**src/rtl/conv_pkg.sv**
```systemverilog
// Shared definitions for the K=3 rate-1/2 convolutional code.
// Used by the encoder and by the Viterbi decoder blocks (BMC/ACS).
package conv_pkg;

  // Constraint length; the encoder state register holds K-1 past bits.
  localparam int K = 3;

  // Generators. The MSB taps the current input bit and the LSB the oldest bit.
  localparam logic [K-1:0] G0 = 3'b111;
  localparam logic [K-1:0] G1 = 3'b101;

  // Coded pair as {G0 bit, G1 bit}. This matches the decoder's rx_pair[1:0].
  typedef logic [1:0] pair_t;

  // Encoder control states
  typedef enum logic [1:0] {
    IDLE = 2'd0,
    DATA = 2'd1,
    TAIL = 2'd2
  } enc_state_e;

  // Modulo-2 sum of the window bits selected by generator g
  function automatic logic parity(input logic [K-1:0] w, input logic [K-1:0] g);
    return ^(w & g);
  endfunction

endpackage

```
**src/rtl/conv_enc_parity.sv**
```systemverilog
// Combinational code generator: maps one K-bit window to a coded pair.
// The window is {current input, newest past bit, ..., oldest past bit}.
module conv_enc_parity
  import conv_pkg::*;
#(
  parameter logic [K-1:0] GEN0 = G0,
  parameter logic [K-1:0] GEN1 = G1
) (
  input  logic [K-1:0] window_i,
  output pair_t        pair_o
);

  // pair_o[1] comes from GEN0 and pair_o[0] from GEN1
  assign pair_o = {parity(window_i, GEN0), parity(window_i, GEN1)};

endmodule

```
**src/rtl/conv_encoder_k3.sv**
```systemverilog
// Rate-1/2 K=3 convolutional encoder with automatic zero-tail flush.
//
// Handshake (both sides): a transfer happens on a rising clock edge where
// valid and ready are both 1. A valid is never withdrawn and its payload never
// changes until that transfer. in_ready may depend combinationally on out_ready.
//
// Every accepted data bit loads one coded pair into a single output register.
// The pair is visible one cycle after the accepting edge. After the bit marked
// in_last, the encoder inserts K-1 tail pairs computed with a zero input. These
// return the shift register to state 0. The final tail pair carries out_last.
//
// Optional build macro CONV_ENC_ERR_INJECT_EN adds an err_mask input. err_mask
// is XORed into each pair as it is loaded, to inject channel errors. It never
// touches the shift register.
module conv_encoder_k3
  import conv_pkg::*;
#(
  parameter logic [K-1:0] GEN0 = G0,
  parameter logic [K-1:0] GEN1 = G1
) (
  input  logic       clk,
  input  logic       rst_n,
  input  logic       in_valid,
  output logic       in_ready,
  input  logic       in_bit,
  input  logic       in_last,
  output logic       out_valid,
  input  logic       out_ready,
  output pair_t      out_pair,
  output logic       out_last,
  output logic       out_tail,
`ifdef CONV_ENC_ERR_INJECT_EN
  input  logic [1:0] err_mask,
`endif
  output enc_state_e dbg_state
);

  // The tail counter runs from 0 to K-2
  localparam int                CW        = (K > 2) ? $clog2(K) : 1;
  localparam logic [CW-1:0]     TAIL_LAST = CW'(K - 2);

  enc_state_e     state_q;
  logic [CW-1:0]  tail_cnt_q;
  logic [K-2:0]   sr_q;        // sr_q[K-2] holds the newest past bit
  logic           out_valid_q;
  pair_t          out_pair_q;
  logic           out_last_q;
  logic           out_tail_q;

  logic           ld;          // output register can take a new pair this cycle
  logic           accept;      // data bit transferred this cycle
  logic           tail_ld;     // tail pair loaded this cycle
  logic           load;        // any pair loaded this cycle
  logic           last_tail;   // this tail pair is the final one of the frame
  logic           in_eff;      // input bit fed to the code (zero during the tail)
  logic [K-1:0]   window;
  pair_t          code_pair;
  pair_t          load_pair;
  logic [K-2:0]   sr_d;

  // The output register may load when it is empty or is being drained now
  assign ld        = !out_valid_q || out_ready;
  assign in_ready  = (state_q != TAIL) && ld;
  assign accept    = in_valid && in_ready;
  assign tail_ld   = (state_q == TAIL) && ld;
  assign load      = accept || tail_ld;
  assign last_tail = tail_ld && (tail_cnt_q == TAIL_LAST);
  assign in_eff    = accept ? in_bit : 1'b0;
  assign window    = {in_eff, sr_q};

  // The newest bit enters at the top and the oldest bit falls off the bottom
  generate
    if (K > 2) begin : g_sr_shift
      assign sr_d = {in_eff, sr_q[K-2:1]};
    end else begin : g_sr_single
      assign sr_d = in_eff;
    end
  endgenerate

  conv_enc_parity #(
    .GEN0 (GEN0),
    .GEN1 (GEN1)
  ) u_parity (
    .window_i (window),
    .pair_o   (code_pair)
  );

`ifdef CONV_ENC_ERR_INJECT_EN
  // The injected error corrupts only the transmitted pair
  assign load_pair = code_pair ^ err_mask;
`else
  assign load_pair = code_pair;
`endif

  // Frame control, shift register and the registered output stage
  always_ff @(posedge clk or negedge rst_n) begin
    if (!rst_n) begin
      state_q     <= IDLE;
      tail_cnt_q  <= '0;
      sr_q        <= '0;
      out_valid_q <= 1'b0;
      out_pair_q  <= 2'b00;
      out_last_q  <= 1'b0;
      out_tail_q  <= 1'b0;
    end else begin
      // Output register: load a new pair, or empty it once it has been taken
      if (load) begin
        out_valid_q <= 1'b1;
        out_pair_q  <= load_pair;
        out_tail_q  <= tail_ld;
        out_last_q  <= last_tail;
        sr_q        <= sr_d;
      end else if (out_ready) begin
        out_valid_q <= 1'b0;
      end

      unique case (state_q)
        IDLE: begin
          if (accept) begin
            state_q    <= in_last ? TAIL : DATA;
            tail_cnt_q <= '0;
          end
        end
        DATA: begin
          if (accept && in_last) begin
            state_q    <= TAIL;
            tail_cnt_q <= '0;
          end
        end
        TAIL: begin
          if (tail_ld) begin
            if (last_tail) begin
              state_q    <= IDLE;
              tail_cnt_q <= '0;
            end else begin
              tail_cnt_q <= tail_cnt_q + CW'(1);
            end
          end
        end
        default: begin
          state_q    <= IDLE;
          tail_cnt_q <= '0;
        end
      endcase
    end
  end

  assign out_valid = out_valid_q;
  assign out_pair  = out_pair_q;
  assign out_last  = out_last_q;
  assign out_tail  = out_tail_q;
  assign dbg_state = state_q;

endmodule

```
**config.mk**
```make
export PLATFORM = ihp-sg13g2
export DESIGN_NAME = conv_encoder_k3
export DESIGN_NICKNAME = d
export VERILOG_FILES = /design/src/rtl/conv_pkg.sv /design/src/rtl/conv_enc_parity.sv /design/src/rtl/conv_encoder_k3.sv
export SDC_FILE = /design/constraint.sdc
export NUM_CORES = 1
export LEC_CHECK = 0
export BUFFER_PORTS_ARGS = -buffer_cell sg13g2_buf_4
export CAP_MARGIN = 15
export CORE_AREA = 18 18 81 84
export CTS_CLUSTER_DIAMETER = 200
export DETAILED_ROUTE_END_ITERATION = 10
export DIE_AREA = 0 0 99 102
export GPL_TIMING_DRIVEN = 1
export PLACE_DENSITY_LB_ADDON = 0.08
export SETUP_SLACK_MARGIN = 0.1
export SYNTH_ARGS = -nofsm -noshare
export SYNTH_HDL_FRONTEND = slang
export SYNTH_HIERARCHICAL = 1
export SYNTH_SLANG_ARGS = --single-unit
```
**constraint.sdc**
```tcl
create_clock -name clk -period 2.5 [get_ports clk]
set_input_delay 0.375 -clock clk [delete_from_list [all_inputs] [get_ports clk]]
set_output_delay 0.375 -clock clk [all_outputs]
set_load 0.01 [all_outputs]
```
**ihp-sg13g2_excerpts/config.mk**
```make
# Some lines of ihp-sg13g2/config.mk
# The design's config.mk overrides what is set with ?=.
export DONT_USE_CELLS += \
sg13g2_lgcp_1 \
sg13g2_sighold \
sg13g2_slgcp_1 \
sg13g2_dfrbp_2
export MIN_ROUTING_LAYER    ?= Metal2
export MAX_ROUTING_LAYER    ?= Metal5
```
**ihp-sg13g2_excerpts/tech.lef**
```lef
# Some lines of ihp-sg13g2/lef/sg13g2_tech.lef
LAYER Metal1
  TYPE ROUTING ;
  DIRECTION HORIZONTAL ;
  PITCH 0.42 ;
  WIDTH 0.16 ;
END Metal1
LAYER Metal2
  TYPE ROUTING ;
  DIRECTION VERTICAL ;
  PITCH 0.48 ;
  WIDTH 0.20 ;
END Metal2
LAYER Metal3
  TYPE ROUTING ;
  DIRECTION HORIZONTAL ;
  PITCH 0.42 ;
  WIDTH 0.20 ;
END Metal3
LAYER Metal4
  TYPE ROUTING ;
  DIRECTION VERTICAL ;
  PITCH 0.48 ;
  WIDTH 0.20 ;
END Metal4
LAYER Metal5
  TYPE ROUTING ;
  DIRECTION HORIZONTAL ;
  PITCH 0.42 ;
  WIDTH 0.20 ;
END Metal5
# Some lines of ihp-sg13g2/lef/sg13g2_stdcell.lef
SITE CoreSite
  CLASS CORE ;
  SIZE 0.48 BY 3.78 ;
END CoreSite
```
**ihp-sg13g2_excerpts/setRC.tcl**
```tcl
# Some lines of ihp-sg13g2/setRC.tcl
# Resistance in kohm and capacitance in pF, per um of wire. Final timing uses extracted values instead.
set_layer_rc -layer Metal2 -resistance 2.53519E-03 -capacitance 1.69121E-04
set_layer_rc -layer Metal3 -resistance 1.54329E-03 -capacitance 1.82832E-04
set_layer_rc -layer Metal4 -resistance 6.31424E-04 -capacitance 1.66454E-04
set_layer_rc -layer Metal5 -resistance 6.84051E-04 -capacitance 8.57431E-05
set_wire_rc -signal -resistance 2.07259E-03 -capacitance 1.73072E-04
set_wire_rc -clock -resistance 2.48603E-03 -capacitance 1.44812E-04
```
**ihp-sg13g2_excerpts/cells.lib**
```liberty
/* Excerpt of the cell library that the flow read, with its values unchanged. Cells: for some kinds
   of gate, the type with the most total area after synthesis of run 1. It also covers part of the
   worst setup path after layout of run 1. Delay tables are given for some arcs of that path, cut to
   the rows and columns near its slews and loads. The other tables are samples, cut to their first
   index points. Other cells, attributes and tables are omitted. */
/* ihp-sg13g2/lib/sg13g2_stdcell_typ_1p20V_25C.lib */
library (sg13g2_stdcell_typ_1p20V_25C) {
  delay_model : table_lookup;
  capacitive_load_unit (1,pf);
  leakage_power_unit : "1pW";
  time_unit : "1ns";
  voltage_unit : "1V";
  input_threshold_pct_fall : 50;
  input_threshold_pct_rise : 50;
  nom_temperature : 25;
  nom_voltage : 1.2;
  output_threshold_pct_fall : 50;
  output_threshold_pct_rise : 50;
  slew_lower_threshold_pct_fall : 20;
  slew_lower_threshold_pct_rise : 20;
  slew_upper_threshold_pct_fall : 80;
  slew_upper_threshold_pct_rise : 80;
  operating_conditions (sg13g2_stdcell_typ_1p20V_25C) {
    process : 1;
    temperature : 25;
    voltage : 1.2;
  }
  power_lut_template (POWER_7x7ds1) {
    variable_1 : input_transition_time;
    variable_2 : total_output_net_capacitance;
  }
  lu_table_template (TIMING_DELAY_7x7ds1) {
    variable_1 : input_net_transition;
    variable_2 : total_output_net_capacitance;
  }
  power_lut_template (passive_POWER_7x1ds1) {
    variable_1 : input_transition_time;
  }
  cell (sg13g2_buf_4) {
    area : 14.5152;
    pin (X) {
      direction : "output";
      function : "A";
      timing () {
        related_pin : "A";
        timing_sense : positive_unate;
        timing_type : combinational;
        cell_rise (TIMING_DELAY_7x7ds1) {
          index_1 ("0.0186, 0.0966, 0.174");
          index_2 ("0.001, 0.0936");
          values ( \
            "0.0708627, 0.146472", \
            "0.112562, 0.189354", \
            "0.142069, 0.221334" \
          );
        }
      }
    }
    pin (A) {
      direction : "input";
      capacitance : 0.00370215;
      rise_capacitance : 0.0038592;
      fall_capacitance : 0.00354511;
    }
  }
  cell (sg13g2_dfrbpq_1) {
    area : 48.9888;
    cell_leakage_power : 510.516;
    pin (Q) {
      direction : "output";
      function : "IQ";
      timing () {
        related_pin : "CLK";
        timing_sense : non_unate;
        timing_type : rising_edge;
        cell_rise (TIMING_DELAY_7x7ds1) {
          index_1 ("0.0186, 0.0966");
          index_2 ("0.0234, 0.039, 0.0648");
          values ( \
            "0.221556, 0.264872, 0.336742", \
            "0.259702, 0.303134, 0.374646" \
          );
        }
      }
    }
    pin (CLK) {
      direction : "input";
      capacitance : 0.00276968;
      rise_capacitance : 0.00296935;
      fall_capacitance : 0.00253673;
      internal_power () {
        rise_power (passive_POWER_7x1ds1) {
          index_1 ("0.0186, 0.0966");
          values ( \
            "0.0110468, 0.0106605" \
          );
        }
      }
    }
    pin (D) {
      direction : "input";
      capacitance : 0.00141962;
      rise_capacitance : 0.00140953;
      fall_capacitance : 0.00142972;
    }
    pin (RESET_B) {
      direction : "input";
      capacitance : 0.00508666;
      rise_capacitance : 0.00509659;
      fall_capacitance : 0.00507838;
    }
    ff (IQ,IQN) {
      clear : "RESET_B'";
      clocked_on : "CLK";
      next_state : "D";
    }
  }
  cell (sg13g2_mux2_1) {
    area : 18.144;
    cell_leakage_power : 246.339;
    pin (X) {
      direction : "output";
      function : "(!S*A0)+(S*A1)";
      internal_power () {
        related_pin : "S";
        rise_power (POWER_7x7ds1) {
          index_1 ("0.0186, 0.0966");
          index_2 ("0.001, 0.0234");
          values ( \
            "0.00907677, 0.00945737", \
            "0.00898543, 0.00934673" \
          );
        }
      }
    }
    pin (A0) {
      direction : "input";
      capacitance : 0.00278055;
      rise_capacitance : 0.00282301;
      fall_capacitance : 0.00273808;
    }
    pin (A1) {
      direction : "input";
      capacitance : 0.00288461;
      rise_capacitance : 0.0029269;
      fall_capacitance : 0.00284232;
    }
    pin (S) {
      direction : "input";
      capacitance : 0.00505031;
      rise_capacitance : 0.00509659;
      fall_capacitance : 0.00500403;
    }
  }
  cell (sg13g2_nand2_1) {
    area : 7.2576;
    cell_leakage_power : 81.2456;
    pin (Y) {
      direction : "output";
      function : "!(A*B)";
    }
    pin (A) {
      direction : "input";
      capacitance : 0.00288593;
      rise_capacitance : 0.00292764;
      fall_capacitance : 0.00284422;
    }
    pin (B) {
      direction : "input";
      capacitance : 0.00297812;
      rise_capacitance : 0.00309603;
      fall_capacitance : 0.0028602;
    }
  }
  cell (sg13g2_nor2_1) {
    area : 7.2576;
    pin (Y) {
      direction : "output";
      function : "!(A+B)";
      timing () {
        related_pin : "A";
        timing_sense : negative_unate;
        timing_type : combinational;
        cell_rise (TIMING_DELAY_7x7ds1) {
          index_1 ("0.0186, 0.0966");
          index_2 ("0.001, 0.0234");
          values ( \
            "0.0419479, 0.172917", \
            "0.0656106, 0.20404" \
          );
        }
      }
    }
    pin (A) {
      direction : "input";
      capacitance : 0.00304068;
      rise_capacitance : 0.00301218;
      fall_capacitance : 0.00306918;
    }
    pin (B) {
      direction : "input";
      capacitance : 0.00291906;
      rise_capacitance : 0.00299277;
      fall_capacitance : 0.00284534;
    }
  }
  cell (sg13g2_nor2b_2) {
    area : 12.7008;
    pin (Y) {
      direction : "output";
      function : "!(A+!B_N)";
      timing () {
        related_pin : "A";
        timing_sense : negative_unate;
        timing_type : combinational;
        cell_fall (TIMING_DELAY_7x7ds1) {
          index_1 ("0.0966, 0.174");
          index_2 ("0.001, 0.0468");
          values ( \
            "0.0392955, 0.122412", \
            "0.0494213, 0.157155" \
          );
        }
      }
    }
    pin (A) {
      direction : "input";
      capacitance : 0.00567165;
      rise_capacitance : 0.00582798;
      fall_capacitance : 0.00551533;
    }
    pin (B_N) {
      direction : "input";
      capacitance : 0.00268047;
      rise_capacitance : 0.00272502;
      fall_capacitance : 0.00263592;
    }
  }
  cell (sg13g2_o21ai_1) {
    area : 9.072;
    cell_leakage_power : 126.64;
    pin (Y) {
      direction : "output";
      function : "!((A1+A2)*B1)";
    }
    pin (A1) {
      direction : "input";
      capacitance : 0.00337155;
      rise_capacitance : 0.00346418;
      fall_capacitance : 0.00327892;
    }
    pin (A2) {
      direction : "input";
      capacitance : 0.0033406;
      rise_capacitance : 0.00352754;
      fall_capacitance : 0.00315366;
    }
    pin (B1) {
      direction : "input";
      capacitance : 0.00320963;
      rise_capacitance : 0.00329962;
      fall_capacitance : 0.00311964;
    }
  }
  cell (sg13g2_xor2_1) {
    area : 14.5152;
    cell_leakage_power : 184.817;
    pin (X) {
      direction : "output";
      function : "(A^B)";
    }
    pin (A) {
      direction : "input";
      capacitance : 0.00574527;
      rise_capacitance : 0.00581365;
      fall_capacitance : 0.00567688;
    }
    pin (B) {
      direction : "input";
      capacitance : 0.00513561;
      rise_capacitance : 0.00521677;
      fall_capacitance : 0.00505445;
    }
  }
}
```
== Use of the excerpt's cells after synthesis of run 1 ==
Instances and area
  dfrbpq_1: count 11, area of all instances 538.9 um^2
  mux2_1: count 3, area of all instances 54.4 um^2
  o21ai_1: count 5, area of all instances 45.4 um^2
  nand2_1: count 4, area of all instances 29.0 um^2
  xor2_1: count 2, area of all instances 29.0 um^2
  nor2b_2: count 1, area of all instances 12.7 um^2
  nor2_1: count 1, area of all instances 7.3 um^2
  types not in the excerpt (11): count 20, area of all instances 197.7 um^2
  all cells: count 47, area of all instances 914.4 um^2

== Worst setup path after layout of run 1, arc by arc ==
With extracted wires. A load is pins plus wire; the timer also models wire resistance, so a delay can differ from the table's value at that load.
Launch
  kind: register to output
  launch clock arrival: 0.1750 ns
Arcs
  dfrbpq_1: pins CLK -> Q, transitions rise -> rise, input wire delay 0.0000 ns, input transition 0.0762 ns, fanout 6, load 0.0282 pF, cell delay 0.2630 ns
  nor2b_2: pins A -> Y, transitions rise -> fall, input wire delay 0.0003 ns, input transition 0.1202 ns, fanout 5, load 0.0222 pF, cell delay 0.0842 ns
  nor2_1: pins A -> Y, transitions fall -> rise, input wire delay 0.0003 ns, input transition 0.0608 ns, fanout 3, load 0.0124 pF, cell delay 0.1231 ns
  buf_4: pins A -> X, transitions rise -> rise, input wire delay 0.0001 ns, input transition 0.1188 ns, fanout 1, load 0.0135 pF, cell delay 0.1314 ns
At the end point
  arrival time: 0.7776 ns
  required time: 2.1250 ns
  path slack: 1.3474 ns

==> flow_metrics.py, run 1 <==
metrics = {
    "status": {
        "status": "completed",
    },
    "min_path": {
        "hold-path-endpoint": "dbg_state[0]$_DFFE_PN0P_",
        "whs_path_depth": 1,
        "holdCritStartpoint": "dbg_state[1]$_DFFE_PN0P_",
        "min_path_type": "register to register",
    },
    "logic_synthesis": {
        "synth_cells": 47,
        "synth_seq_cells": 11,
        "ys.flop_type": "dfrbpq_1",
        "synth_area_leaders": "dfrbpq_1, mux2_1, o21ai_1, nand2_1, xor2_1",
        "synth_most_common_cell": "dfrbpq_1",
        "syn_area_um2": 914.5,
        "syn_area_per_cell_um2": 19.46,
        "ys_top_cells_by_count": "dfrbpq_1, o21ai_1, nand2_1",
        "synth_cell_types": 18,
        "syn_nets": 53,
        "synth_top_area_share": 0.5893,
        "yosys.area.top_type": "dfrbpq_1",
        "yosysSeqAreaShare": 0.5893,
        "yosysWarnings": 4,
    },
    "drt": {
        "ant_nets": 0,
        "drt_iter0_drc": 25,
        "viasPerCell": 5.985,
        "first_pass_iters": 2,
        "vias": 389,
        "wire_per_inst_um": 26.78,
        "wl_mm": 1.741,
        "drc_errors": 0,
    },
    "global_routing": {
        "grt_util_all_layers": 0.02774,
        "grt_start_max_net_pins": 8,
        "grt_pass1_vias": 430,
        "grt_antenna_before_repair": 0,
        "grt_overflow": 0,
        "grt_first_pass_wirelength_mm": 2.930,
    },
    "timing": {
        "hold_viol": 0,
        "drv_fanout": 0,
        "post-route-period-util": 0.4610,
        "layout_min_cycle_time_ps": 1153,
        "maxSlewViolCount": 0,
        "fmax_mhz": 867.6,
        "setup_viol": 0,
        "worstMarginPinSlew_ps": 310.4,
        "skew_ps": 9.948,
        "fin_tns_setup_ps": 0,
        "slew_headroom": 0.8762,
        "rsz0062_at_grt": "false",
    },
    "power_and_ir_drop": {
        "p_sw_mw": 0.1403,
        "clockPowerShare": 0.114,
        "power_leakage_nw": 182.4,
        "ir_drop_uv": 2348,
        "cellInternalPower_mw": 0.4399,
        "swShare": 0.2418,
        "p_comb_frac": 0.281,
        "powerDensity_nw_per_um2": 507.7,
        "seqPwrFrac": 0.605,
    },
    "worst_setup_path": {
        "r2r_end": "out_pair[1]$_DFFE_PN0P_",
        "reg2reg_slack_ps": 1360,
        "end_kind": "primary output",
        "critical_path_class": "register to primary output",
        "cp_slowest_cell": "dfrbpq_1",
        "cp_data_arrival_time_ps": 780,
        "rr_startpoint": "dbg_state[0]$_DFFE_PN0P_",
        "path_delay_family": "flip-flops",
        "worst-r2r-cell-count": 6,
        "cp_cell_sequence": "nor2b_2 > nor2_1 > buf_4",
        "critPathMaxStageDelay_ps": 260,
        "cp-start-kind": "register",
        "cp.buffers_inverters": 1,
        "critPathMaxFanout": 6,
        "worstPathRequired_ps": 2120,
    },
    "clock_tree": {
        "holdBufCountCts": 0,
        "cts_resized": 0,
        "root_buffer": "buf_2",
        "clk_pin_slew_ps": 80,
        "tritoncts": "built",
        "h-tree-depth": 1,
        "cts_sinks": 11,
        "cts_setup_buffers": 0,
        "clk_path_buf_depth": 2,
        "clk_latency_ps": 170,
        "numCtsBuffers": 3,
    },
    "layout": {
        "utilization": 0.2851,
        "multi_input_area_um2": 364.7,
        "drive_above_1_share": 0.2769,
        "area_delta_synth_final_pct": 25.00,
        "antenna_cells": 0,
        "seqCellArea_um2": 538.9,
        "nets": 72,
        "num-fill-cells": 289,
    },
    "run": {
        "drv_cap": 0,
    },
    "placement": {
        "hpwl_mm": 1.307,
        "routabilityCongestion": 0.4740,
        "port_buffers": 13,
    },
    "floorplanning": {
        "rows": 17,
        "coreArea_um2": 4010,
        "dieHeight_um": 102,
        "dieWidth_um": 99,
        "dieArea_um2": 10100,
        "ioPinCount": 14,
        "n_tap_cell": 0,
        "initial_core_util": 0.2281,
    },
}
sequential cells by signal, summed over array words and instances (netlist names):
register	flops
out_valid	1
dbg_state	2
sr_q	2
out_last	1
out_pair	2
out_tail	1
tail_cnt_q	2
worst max path at each step:
stage / start / end / slack, ps / cells after the start
global route: dbg_state[0]$_DFFE_PN0P_ / in_ready / 1240 / 3
global placement: out_ready / out_pair[1]$_DFFE_PN0P_ / 1250 / 7
finish: dbg_state[0]$_DFFE_PN0P_ / in_ready / 1350 / 3
detailed placement: out_ready / out_pair[1]$_DFFE_PN0P_ / 1240 / 7
CTS: dbg_state[0]$_DFFE_PN0P_ / in_ready / 1330 / 3
floorplan: out_ready / out_pair[1]$_DFFE_PN0P_ / 1330 / 6
per-stage QoR:
| stage | hold WS (ps) | setup WS (ps) | instances | power [mW] | area [um2] |
|---|---|---|---|---|---|
| floorplan | 288.8 | 1333 | 47 | 0.4363 | 914.5 |
| global placement | 288.3 | 1250 | 61 | 0.5245 | 1110 |
| detailed placement | 290.5 | 1237 | 61 | 0.5208 | 1110 |
| CTS | 306.9 | 1331 | 65 | 0.5879 | 1143 |
| global route | 319.4 | 1241 | 65 | 0.6178 | 1143 |
| finish | 308.7 | 1347 | 65 | 0.5804 | 1143 |
cell type report:
class                      count  share of cell area
multi-input combinational     34              0.3190
inverter                       2            0.009524
clock buffer                   3             0.02381
sequential                    11              0.4714
clock inverter                 1            0.004762
timing repair buffer          14              0.1714
power by group through the flow:
stage               clock network (mW)  registers, mW  logic [mW]
global placement                     0          0.357       0.168
finish                          0.0662          0.351       0.163
floorplan                            0          0.357      0.0798
global route                    0.0759          0.358       0.184
detailed placement                   0          0.357       0.164
CTS                             0.0675          0.352       0.168
routing by layer:
layer,GRT usage,up-vias,wire [um]
Metal1,-,210,-
Metal2,0.06911,175,908
Metal3,0.04422,4,824
Metal4,0,0,7
Metal5,0,-,0
cell usage in the layout, fill, tap and decap left out:
cell / count
dfrbpq_1: 11
nor2b_2: 1
a21oi_1: 2
xor2_1: 2
a21o_1: 2
nand2b_1: 2
nor3_1: 2
inv_1: 3
a22oi_1: 1
nand2_1: 4
nand2b_2: 1
and3_1: 2
nor4_1: 1
o21ai_1: 5
mux2_1: 3
nor2_1: 1
buf_2: 3
nor2b_1: 2
buf_4: 13
nand3_1: 3
buf_1: 1
kinds of logic (layout without fill, tap and decap cells):
| logic type | count (synthesis) | after routing | synth area share |
|---|---|---|---|
| DFF | 11 | 11 | 0.5893 |
| buffers and inverters | 2 | 20 | 0.01191 |
| xor gates and xnor gates | 2 | 2 | 0.03175 |
| and+or+nand+nor | 19 | 19 | 0.1984 |
| AOI/OAI and AO/OA | 10 | 10 | 0.1091 |
| muxes | 3 | 3 | 0.05953 |
(Power assumes the default switching activity.)
==> inputs of run 2 (changes only) <==
--- a/config.mk
+++ b/config.mk
@@ -5,6 +5,7 @@
 export SDC_FILE = /design/constraint.sdc
 export NUM_CORES = 1
 export LEC_CHECK = 0
+export ABC_AREA = 1
 export BUFFER_PORTS_ARGS = -buffer_cell sg13g2_buf_4
 export CAP_MARGIN = 15
 export CORE_AREA = 18 18 81 84
==> constraint.sdc (replaced) <==
create_clock -name clk -period 1.1 [get_ports clk]
set_input_delay 0.165 -clock clk [delete_from_list [all_inputs] [get_ports clk]]
set_output_delay 0.165 -clock clk [all_outputs]
set_load 0.01 [all_outputs]
==> run 2 against run 1 <==
Critical path depth rose by 6. Critical endpoint is now out_pair[1]$_DFFE_PN0P_. Wire length rose by 10%. Critical path type is now register to register. Die area did not move.
==> flow_metrics.py, run 2 <==
metrics = {
    "floorplanning": {
        "dieHeight_um": 102,
        "n_tap_cell": 0,
        "dieArea_um2": 10100,
        "rows": 17,
        "ioPinCount": 14,
        "coreArea_um2": 4010,
        "dieWidth_um": 99,
        "initial_core_util": 0.2629,
    },
    "power_and_ir_drop": {
        "ir_drop_uv": 5544,
        "power_leakage_nw": 167.0,
        "clockPowerShare": 0.088,
        "seqPwrFrac": 0.529,
        "cellInternalPower_mw": 1.164,
        "powerDensity_nw_per_um2": 1198,
        "p_sw_mw": 0.4765,
        "p_comb_frac": 0.383,
        "swShare": 0.2904,
    },
    "layout": {
        "final_cell_mix": "nand2_1, buf_4, buf_1, inv_1, dfrbpq_1",
        "num-fill-cells": 290,
        "nets": 106,
        "area_delta_synth_final_pct": 29.95,
        "antenna_cells": 0,
        "drive_above_1_share": 0.3131,
    },
    "timing": {
        "setup_viol": 0,
        "hold_viol": 0,
        "worstMarginPinSlew_ps": 181.1,
        "skew_ps": 5.272,
        "post-route-period-util": 0.8746,
        "drv_fanout": 0,
        "fin_tns_setup_ps": 0,
        "hold_slack_ps": 165.6,
        "maxSlewViolCount": 0,
        "slew_headroom": 0.9278,
        "rsz0062_at_grt": "true",
        "fmax_mhz": 1039,
        "layout_min_cycle_time_ps": 962.0,
    },
    "worst_setup_path": {
        "cp_cell_sequence": "inv_2 > nor2_2 > nor2_2 > nand3_1 > inv_2 > xnor2_1 > nand2_1 > nand2_2 > mux2_1",
        "cp-start-kind": "register",
        "critical_path_class": "register to register",
        "r2r_end": "out_pair[1]$_DFFE_PN0P_",
        "critPathMaxStageDelay_ps": 210,
        "cp-startpoint": "out_valid$_DFFE_PN0P_",
        "worst-r2r-cell-count": 9,
        "rr_startpoint": "out_valid$_DFFE_PN0P_",
        "cp_data_arrival_time_ps": 1020,
        "worstPathRequired_ps": 1160,
        "cp_slowest_cell": "dfrbpq_2",
        "critPathMaxFanout": 4,
        "critPathCapture": "out_pair[1]$_DFFE_PN0P_",
        "end_kind": "register",
        "reg2reg_slack_ps": 140,
    },
    "logic_synthesis": {
        "yosysWarnings": 4,
        "ys_top_cells_by_count": "nand2_1, dfrbpq_1, inv_1",
        "synthMuxAreaShare": 0.03442,
        "syn_area_um2": 1054,
        "syn_nets": 77,
        "synth_cell_types": 16,
        "synth_cells": 71,
        "synth_compound_area_frac": 0.07745,
        "ys.flop_type": "dfrbpq_1",
        "yosys.area.top_type": "dfrbpq_1",
        "yosysSeqAreaShare": 0.5112,
        "synth_most_common_cell": "nand2_1",
        "synth_top_area_share": 0.5112,
        "synth_comb_area_leader": "simple AND/OR/NAND/NOR gates",
        "synth_xor_area_frac": 0.02754,
        "syn_area_per_cell_um2": 14.85,
        "synth-simple-area-share": 0.2754,
        "synth_seq_cells": 11,
        "synth_area_leaders": "dfrbpq_1, nand2_1, o21ai_1, inv_1, nand3_1",
    },
    "clock_tree": {
        "clk_latency_ps": 170,
        "numCtsBuffers": 3,
        "tritoncts": "built",
        "root_buffer": "buf_2",
        "holdBufCountCts": 0,
        "cts_sinks": 11,
        "h-tree-depth": 1,
        "clk_path_buf_depth": 2,
        "clk_pin_slew_ps": 70,
    },
    "global_routing": {
        "grt_start_max_net_pins": 7,
        "grt_overflow": 0,
        "grt_antenna_before_repair": 0,
        "grt_util_all_layers": 0.02983,
        "grt_first_pass_wirelength_mm": 3.182,
        "grt_pass1_vias": 546,
    },
    "drt": {
        "first_pass_iters": 4,
        "wire_per_inst_um": 19.34,
        "drt_iter0_drc": 14,
        "viasPerCell": 5.020,
        "ant_nets": 0,
        "drc_errors": 0,
        "vias": 497,
        "wl_mm": 1.915,
    },
    "run": {
        "drv_cap": 0,
    },
    "placement": {
        "port_buffers": 13,
        "routabilityCongestion": 0.4512,
        "hpwl_mm": 1.525,
    },
    "min_path": {
        "min_path_type": "primary input to register",
        "whs_path_depth": 2,
    },
    "status": {
        "status": "completed",
    },
}
[run 2: what timing repair did]
item | 4_1_cts | 5_1_grt
pin swaps | 1 | 4
gates resized for setup | 3 | 2
setup endpoints to repair | 1 | 3
setup buffers | 5 | 3
[run 2: how the worst min path moves through the flow]
stage | start | to | slack (ps)
after floorplan | rst_n | dbg_state[0]$_DFFE_PN0P_ | 260
after global routing | in_valid | out_valid$_DFFE_PN0P_ | 140
final | in_valid | out_valid$_DFFE_PN0P_ | 170
after CTS | in_valid | out_valid$_DFFE_PN0P_ | 160
after detailed placement | out_last$_DFFE_PN0P_ | out_last$_DFFE_PN0P_ | 290
after global placement | out_last$_DFFE_PN0P_ | out_last$_DFFE_PN0P_ | 290
[run 2: power by group through the flow]
stage                     clock network, mW  registers (mW)  logic, mW
after floorplan                           0           0.893      0.322
after global placement                    0           0.876      0.611
after detailed placement                  0           0.878      0.606
after CTS                             0.152           0.868      0.626
after global routing                  0.171           0.886      0.714
final                                 0.145           0.868      0.628
[run 2: cells by family after synthesis]
| group | Yosys count |
|---|---|
| compound gates | 9 |
| xor+xnor | 2 |
| buf+inv | 13 |
| flops | 11 |
| mux | 2 |
| simple gates | 34 |
[run 2: final cells by class]
class / instances / area (um2) / area share
multi-input cells: 47 / 444.5 / 0.3245
flip-flops and latches: 11 / 542.5 / 0.3960
inverters: 13 / 81.65 / 0.05960
clock buffers: 3 / 27.22 / 0.01987
clock inverters: 1 / 5.443 / 0.003974
repair buffers: 24 / 268.5 / 0.1960
[run 2: per-layer routing]
metal	track usage	routed length [um]
Metal5	0	0
Metal4	0	0
Metal3	0.04757	801
Metal2	0.07428	1113
[run 2: worst max-delay path, delay by kind of cell, from the launching register on]
| family | cells | cell delay [ps] |
|---|---|---|
| flip-flops | 1 | 210 |
| AND/OR/NAND/NOR | 5 | 370 |
| buffers and inverters | 2 | 90 |
| XOR/XNOR | 1 | 100 |
| multiplexers | 1 | 90 |
[run 2: stage by stage]
stage	util	setup WS, ps	std cells	cell area, um2	power (mW)
6_report	0.3416	138.0	99	1370	1.641
5_1_grt	0.3416	43.43	99	1370	1.771
4_1_cts	0.3348	111.4	96	1343	1.645
3_5_place_dp	0.3163	87.08	87	1268	1.484
3_3_place_gp	0.3163	141.1	87	1268	1.488
2_1_floorplan	-	107.7	71	1058	1.214
